**config.mk**
```make
export PLATFORM = asap7
export DESIGN_NAME = wb_stage
export DESIGN_NICKNAME = d
export VERILOG_FILES = /design/src/rtl/wb_stage.sv
export SDC_FILE = /design/constraint.sdc
export NUM_CORES = 2
export LEC_CHECK = 0
export BUFFER_PORTS_ARGS = -buffer_cell BUFx2_ASAP7_75t_R
export CAP_MARGIN = 20
export CELL_PAD_IN_SITES_DETAIL_PLACEMENT = 1
export CELL_PAD_IN_SITES_GLOBAL_PLACEMENT = 1
export CORE_ASPECT_RATIO = 1.5
export CORE_MARGIN = 1
export CORE_UTILIZATION = 50
export CORNER = TC
export CTS_CLUSTER_DIAMETER = 8
export DETAILED_ROUTE_END_ITERATION = 6
export HOLD_SLACK_MARGIN = 3.0
export PLACE_DENSITY = 0.82
export SLEW_MARGIN = 40
export SYNTH_ARGS = -nofsm -noshare
export SYNTH_HDL_FRONTEND = slang
export SYNTH_SLANG_ARGS = --single-unit
```
**constraint.sdc**
```tcl
# times in ps, capacitances in fF
create_clock -name clk -period 360 [get_ports clk]
set_clock_uncertainty 20 [all_clocks]
set_input_delay 36 -clock clk [delete_from_list [all_inputs] [get_ports clk]]
set_output_delay 36 -clock clk [all_outputs]
set_load 5 [all_outputs]
```
**src/rtl/wb_stage.sv**
```systemverilog
// -----------------------------------------------------------------------------
// wb_stage : writeback stage of the 5-stage MIPS pipeline.
//
// Consumes the M/W pipeline register, extends load data, selects the
// writeback value, owns the 32x32 general register file (with write-through
// bypass on both D-stage read ports) and counts retired instructions.
//
// Ports
//   clk      in   1         system clock, all state on rising edge
//   reset    in   1         synchronous, active-high reset
//   res_w    in   3         writeback source (0 none,1 ALU,2 DM,3 PC8,4-7 none)
//   a3_w     in   5         destination register number
//   instr_w  in   32        instruction in W, 0 = bubble
//   ao_w     in   32        ALU result / memory address
//   dr_w     in   32        raw data-memory read word
//   pc8_w    in   32        PC+8 for link instructions
//   ra1/ra2  in   5         D-stage read addresses
//   rd1/rd2  out  32        D-stage read data (bypassed)
//   wd_w     out  32        selected writeback value / W forward source
//   we_w     out  1         register-file write performed this cycle
//   retired  out  RETIRE_W  count of non-bubble instructions completed
// -----------------------------------------------------------------------------
module wb_stage #(
  parameter int RETIRE_W = 32
) (
  input  logic                clk,
  input  logic                reset,
  input  logic [2:0]          res_w,
  input  logic [4:0]          a3_w,
  input  logic [31:0]         instr_w,
  input  logic [31:0]         ao_w,
  input  logic [31:0]         dr_w,
  input  logic [31:0]         pc8_w,
  input  logic [4:0]          ra1,
  input  logic [4:0]          ra2,
  output logic [31:0]         rd1,
  output logic [31:0]         rd2,
  output logic [31:0]         wd_w,
  output logic                we_w,
  output logic [RETIRE_W-1:0] retired
);

  localparam logic [5:0] OP_LB  = 6'b100000;
  localparam logic [5:0] OP_LH  = 6'b100001;
  localparam logic [5:0] OP_LBU = 6'b100100;
  localparam logic [5:0] OP_LHU = 6'b100101;

  // Extract the addressed byte/halfword and extend it; unknown opcodes
  // (including lw) pass the raw word through.
  function automatic logic [31:0] load_ext(
    input logic [5:0]  op,
    input logic [1:0]  addr,
    input logic [31:0] dr
  );
    logic [7:0]  byte_s;
    logic [15:0] half_s;
    logic [31:0] res_s;
    byte_s = 8'h00;
    half_s = 16'h0000;
    res_s  = dr;
    case (addr)
      2'd0:    byte_s = dr[7:0];
      2'd1:    byte_s = dr[15:8];
      2'd2:    byte_s = dr[23:16];
      2'd3:    byte_s = dr[31:24];
      default: byte_s = 8'h00;
    endcase
    // Halfword select ignores addr[0].
    if (addr[1]) begin
      half_s = dr[31:16];
    end else begin
      half_s = dr[15:0];
    end
    case (op)
      OP_LB:   res_s = {{24{byte_s[7]}}, byte_s};
      OP_LBU:  res_s = {24'h000000, byte_s};
      OP_LH:   res_s = {{16{half_s[15]}}, half_s};
      OP_LHU:  res_s = {16'h0000, half_s};
      default: res_s = dr;
    endcase
    return res_s;
  endfunction

  logic [31:0]         regs_r [32];
  logic [RETIRE_W-1:0] retired_r;

  // Writeback value select; zero whenever no write is selected.
  always_comb begin
    wd_w = 32'h0000_0000;
    case (res_w)
      3'd1:    wd_w = ao_w;
      3'd2:    wd_w = load_ext(instr_w[31:26], ao_w[1:0], dr_w);
      3'd3:    wd_w = pc8_w;
      default: wd_w = 32'h0000_0000;
    endcase
  end

  // Write enable: valid source, non-zero destination, and not in reset.
  always_comb begin
    we_w = 1'b0;
    if (!reset && (res_w != 3'd0) && (res_w <= 3'd3) && (a3_w != 5'd0)) begin
      we_w = 1'b1;
    end else begin
      we_w = 1'b0;
    end
  end

  // Register file; reg[0] is never written because we_w excludes a3_w==0.
  always_ff @(posedge clk) begin
    if (reset) begin
      for (int i = 0; i < 32; i++) begin
        regs_r[i] <= 32'h0000_0000;
      end
    end else if (we_w) begin
      regs_r[a3_w] <= wd_w;
    end
  end

  // Retired-instruction counter; bubbles do not count, wraps silently.
  always_ff @(posedge clk) begin
    if (reset) begin
      retired_r <= '0;
    end else if (instr_w != 32'h0000_0000) begin
      retired_r <= retired_r + RETIRE_W'(1);
    end
  end

  assign retired = retired_r;

  // Read port 1 with write-through bypass so same-cycle writes are visible.
  always_comb begin
    rd1 = 32'h0000_0000;
    if (ra1 == 5'd0) begin
      rd1 = 32'h0000_0000;
    end else if (we_w && (a3_w == ra1)) begin
      rd1 = wd_w;
    end else begin
      rd1 = regs_r[ra1];
    end
  end

  // Read port 2 with write-through bypass.
  always_comb begin
    rd2 = 32'h0000_0000;
    if (ra2 == 5'd0) begin
      rd2 = 32'h0000_0000;
    end else if (we_w && (a3_w == ra2)) begin
      rd2 = wd_w;
    end else begin
      rd2 = regs_r[ra2];
    end
  end

endmodule
```
==> run metrics <==
post-synthesis adder-cell area fraction 0%; remaining antenna violation count 0; Synthesized Nets 7642; WHS 10.1 ps; most instantiated library cell after synthesis DFFHQNx1; Worst Setup EP rd2[8]; Gate Count Post-Synth 7494; number of DRC violations after detailed routing 0; row count 193; Distinct cells, synth 43; required time of the worst setup path 304 ps; share of layout cells above drive strength 1 38.2%; clock edge transition at the registers on the reported setup and hold paths 18 ps; via count normalized by instance count 9.53; cells taking the most area after synthesis DFFHQNx1, OAI21x1, OA211x2, OR3x1, NAND2x1; count of input and output buffers 276; total placed cells including tap cells 8210; share of async-settable or async-resettable flops after synthesis 0%; maximum clock rate 2290 MHz; Max-Slew Margin vs Limit 30.5%; minimum clock period after layout 437 ps; yosys synthesis warning count 1; kind of critical path reg -> out; final estimated routing congestion in global placement 0.643; category of the worst setup path capture point output port; cell taking the most area after synthesis DFFHQNx1; Detailed Route WL 33300 µm; share of the yosys chip area belonging to registers 32.7%; max-cap violation count 0; share of the clock period used by the worst path after layout 122%; total clock sinks 1024; overall die width 36.9 µm; area added between synthesis and finish 13.0%; commonest register cell after synthesis DFFHQNx1; share of the synthesized area in compound gates (AO/OA/AOI/OAI) 36.4%; xor and xnor fraction of the mapped netlist area 0.284%; launch point of the critical path regs_r[15][8]; Die Y 54.4 µm; RSZ-0062 raised after global routing true; maximum level of the CTS H-tree 2; total power divided by cell area 7840 mW/mm²; slew at the pin with the worst max-slew slack 222 ps; insertion delay of the later-clocked pin in the worst-skew pair 103 ps; clock tree root buffer cell BUFx16f; hold violation total from the final report 0; worst-case reg-to-reg path depth 6; DPL Wire Length 22900 µm; CTS Buffer Depth 3; flops & latches, synth 1024; final total negative setup slack -3761 ps; final standard cell area without fillers 0.00103 mm²; Worst Slack Setup Final -77.5 ps; top cell type's share of synthesized area 32.7%; area of the die 0.00201 mm²; 1st-pass router iterations 6; simple-gate share of the synthesized area 21.3%; endpoint of the worst-slack reg-to-reg timing path retired[22]; post-detailed-route wirelength per cell 3.93 µm; CTS tree done; via count 80800; largest net degree at the start of global routing 116; setup slack of the worst register-to-register path 19 ps; CP Data Arrival Time 381 ps; effective utilization at floorplan 50.3%; Pleak 1070 nW; Final nets 8099; Post-Layout Cell Count 8477; All-Layer GR Usage 19.0%; Antenna diodes 0; Synth top cells by count DFFHQNx1, OAI21x1, OR3x1; startpoint type of the worst setup path flip-flop; main combinational cell family by area after synthesis compound AO/OA/AOI/OAI gates; maximum fanout along the worst path 2; number of filler instances in the final layout 12700; iteration-0 DRC count of the detailed router 2564; Cell Area, Placed 974 µm²; worst setup slack before clock tree synthesis -54.5 ps; number of global-route vias before repair 72000; class of the tightest hold or removal check in -> reg; Max rail drop VDD 5.36 mV; global-route wire length before repair 46300 µm; origin of the critical flop-to-flop path retired[6]; violations in the final reports setup timing; outcome finished with violations; grt total ovfl 0; number of endpoints failing setup at the final stage 76; max-slew violation count 0; area of the mapped netlist 914 µm²; mean area per synthesized cell 0.122 µm²; area inside the core boundary 0.00182 mm²; # IOs 277; Num CTS Buffers 57
==> report_power, final <==
| part | switching, mW | internal (mW) |
|---|---|---|
| Combinational | 0.838 | 0.635 |
| Clock | 1.32 | 1.89 |
| Sequential | 0.0157 | 3.40 |
| Total | 2.17 | 5.92 |
==> cell usage in the layout (no fill, tap or decap), drive strengths merged <==
cell     netlist  layout
AOI22          2       2
OR4           64      64
INV          496     507
AO33           1       1
AND2         244     244
OR2          120     120
XOR2          10      10
NOR2         185     185
AO222         27      27
NOR3          19      19
OA211        684     684
OR5            9       9
XNOR2          6       6
AND5          12      12
AND3          67      67
NAND2        634     634
DFFHQN      1024    1024
OAI21        883     883
AO21         564     564
BUF          837    1319
OR3          766     766
OA33          80      80
AO211          1       1
OA31           6       6
AO31           3       3
AND4          51      51
CKINVDC        0       7
OA21         477     477
AO22          17      17
AOI221         1       1
AO221         78      78
AO32          36      36
AOI211        72      72
AOI21         18      18
==> metal layers <==
metal / track usage (%) / up-vias / routed length [µm]
M5: 4.54 / 44 / 1220
M2: 40.0 / 44900 / 9600
M6: 0.213 / 15 / 76
M1: - / 27500 / -
M3: 41.1 / 7493 / 16900
M7: 0.292 / - / 59
M4: 6.41 / 825 / 5490
==> cell families (layout without fill, tap and decap cells) <==
| kind of cell | Yosys count | in the layout |
|---|---|---|
| AOI/OAI and AO/OA | 2950 | 2950 |
| and+or+nand+nor | 2171 | 2171 |
| buffers and inverters | 1333 | 1833 |
| DFF | 1024 | 1024 |
| xor gates and xnor gates | 16 | 16 |
==> sequential cells by signal, indices dropped and copies added, names as in the netlist <==
| signal | count |
|---|---|
| regs_r | 992 |
| retired | 32 |
==> worst max-delay path, cell delays in order, from the launching register on <==
cell      delay (ps)
DFFHQNx1          63
NAND2x1           14
OA211x2           37
OA21x2            25
OR4x1             40
AND4x1            26
AO221x1           42
BUFx3             29
==> final cells by class <==
| class | instances | area (µm²) | area share (%) |
|---|---|---|---|
| Multi-Input combinational cell | 5137 | 532 | 51.5 |
| Sequential cell | 1024 | 299 | 28.9 |
| Timing Repair Buffer | 1235 | 133 | 12.9 |
| Clock buffer | 84 | 29.9 | 2.90 |
| Inverter | 496 | 22.2 | 2.15 |
| Tap cell | 483 | 14.1 | 1.36 |
| Clock inverter | 18 | 3.57 | 0.346 |
==> worst min-delay path by stage <==
stage,from,depth (start not counted),to
after floorplan,regs_r[10][19],2,regs_r[10][19]
after global placement,regs_r[1][17],2,regs_r[1][17]
after detailed placement,regs_r[1][20],2,regs_r[1][20]
after CTS,dr_w[21],5,regs_r[22][21]
after global routing,dr_w[21],5,regs_r[22][21]
final,dr_w[21],5,regs_r[22][21]
==> metrics by stage <==
stage,utilization [%],total power [mW]
after floorplan,-,4.49
after global routing,56.8,8.19
after global placement,53.6,4.88
final,56.8,8.10
after detailed placement,53.6,4.89
after CTS,56.4,8.03
==> repair_timing <==
action | 4_1_cts | 5_1_grt
pin swaps | 254 | 102
gates resized for setup | 214 | 83
endpoints found under the setup margin | 94 | 90
setup buffers | 87 | 37
hold endpoints to repair | 102 | 20
hold buffers | 46 | 4
gates cloned | 0 | 1
Note: power is estimated with default switching activity, not from simulation.
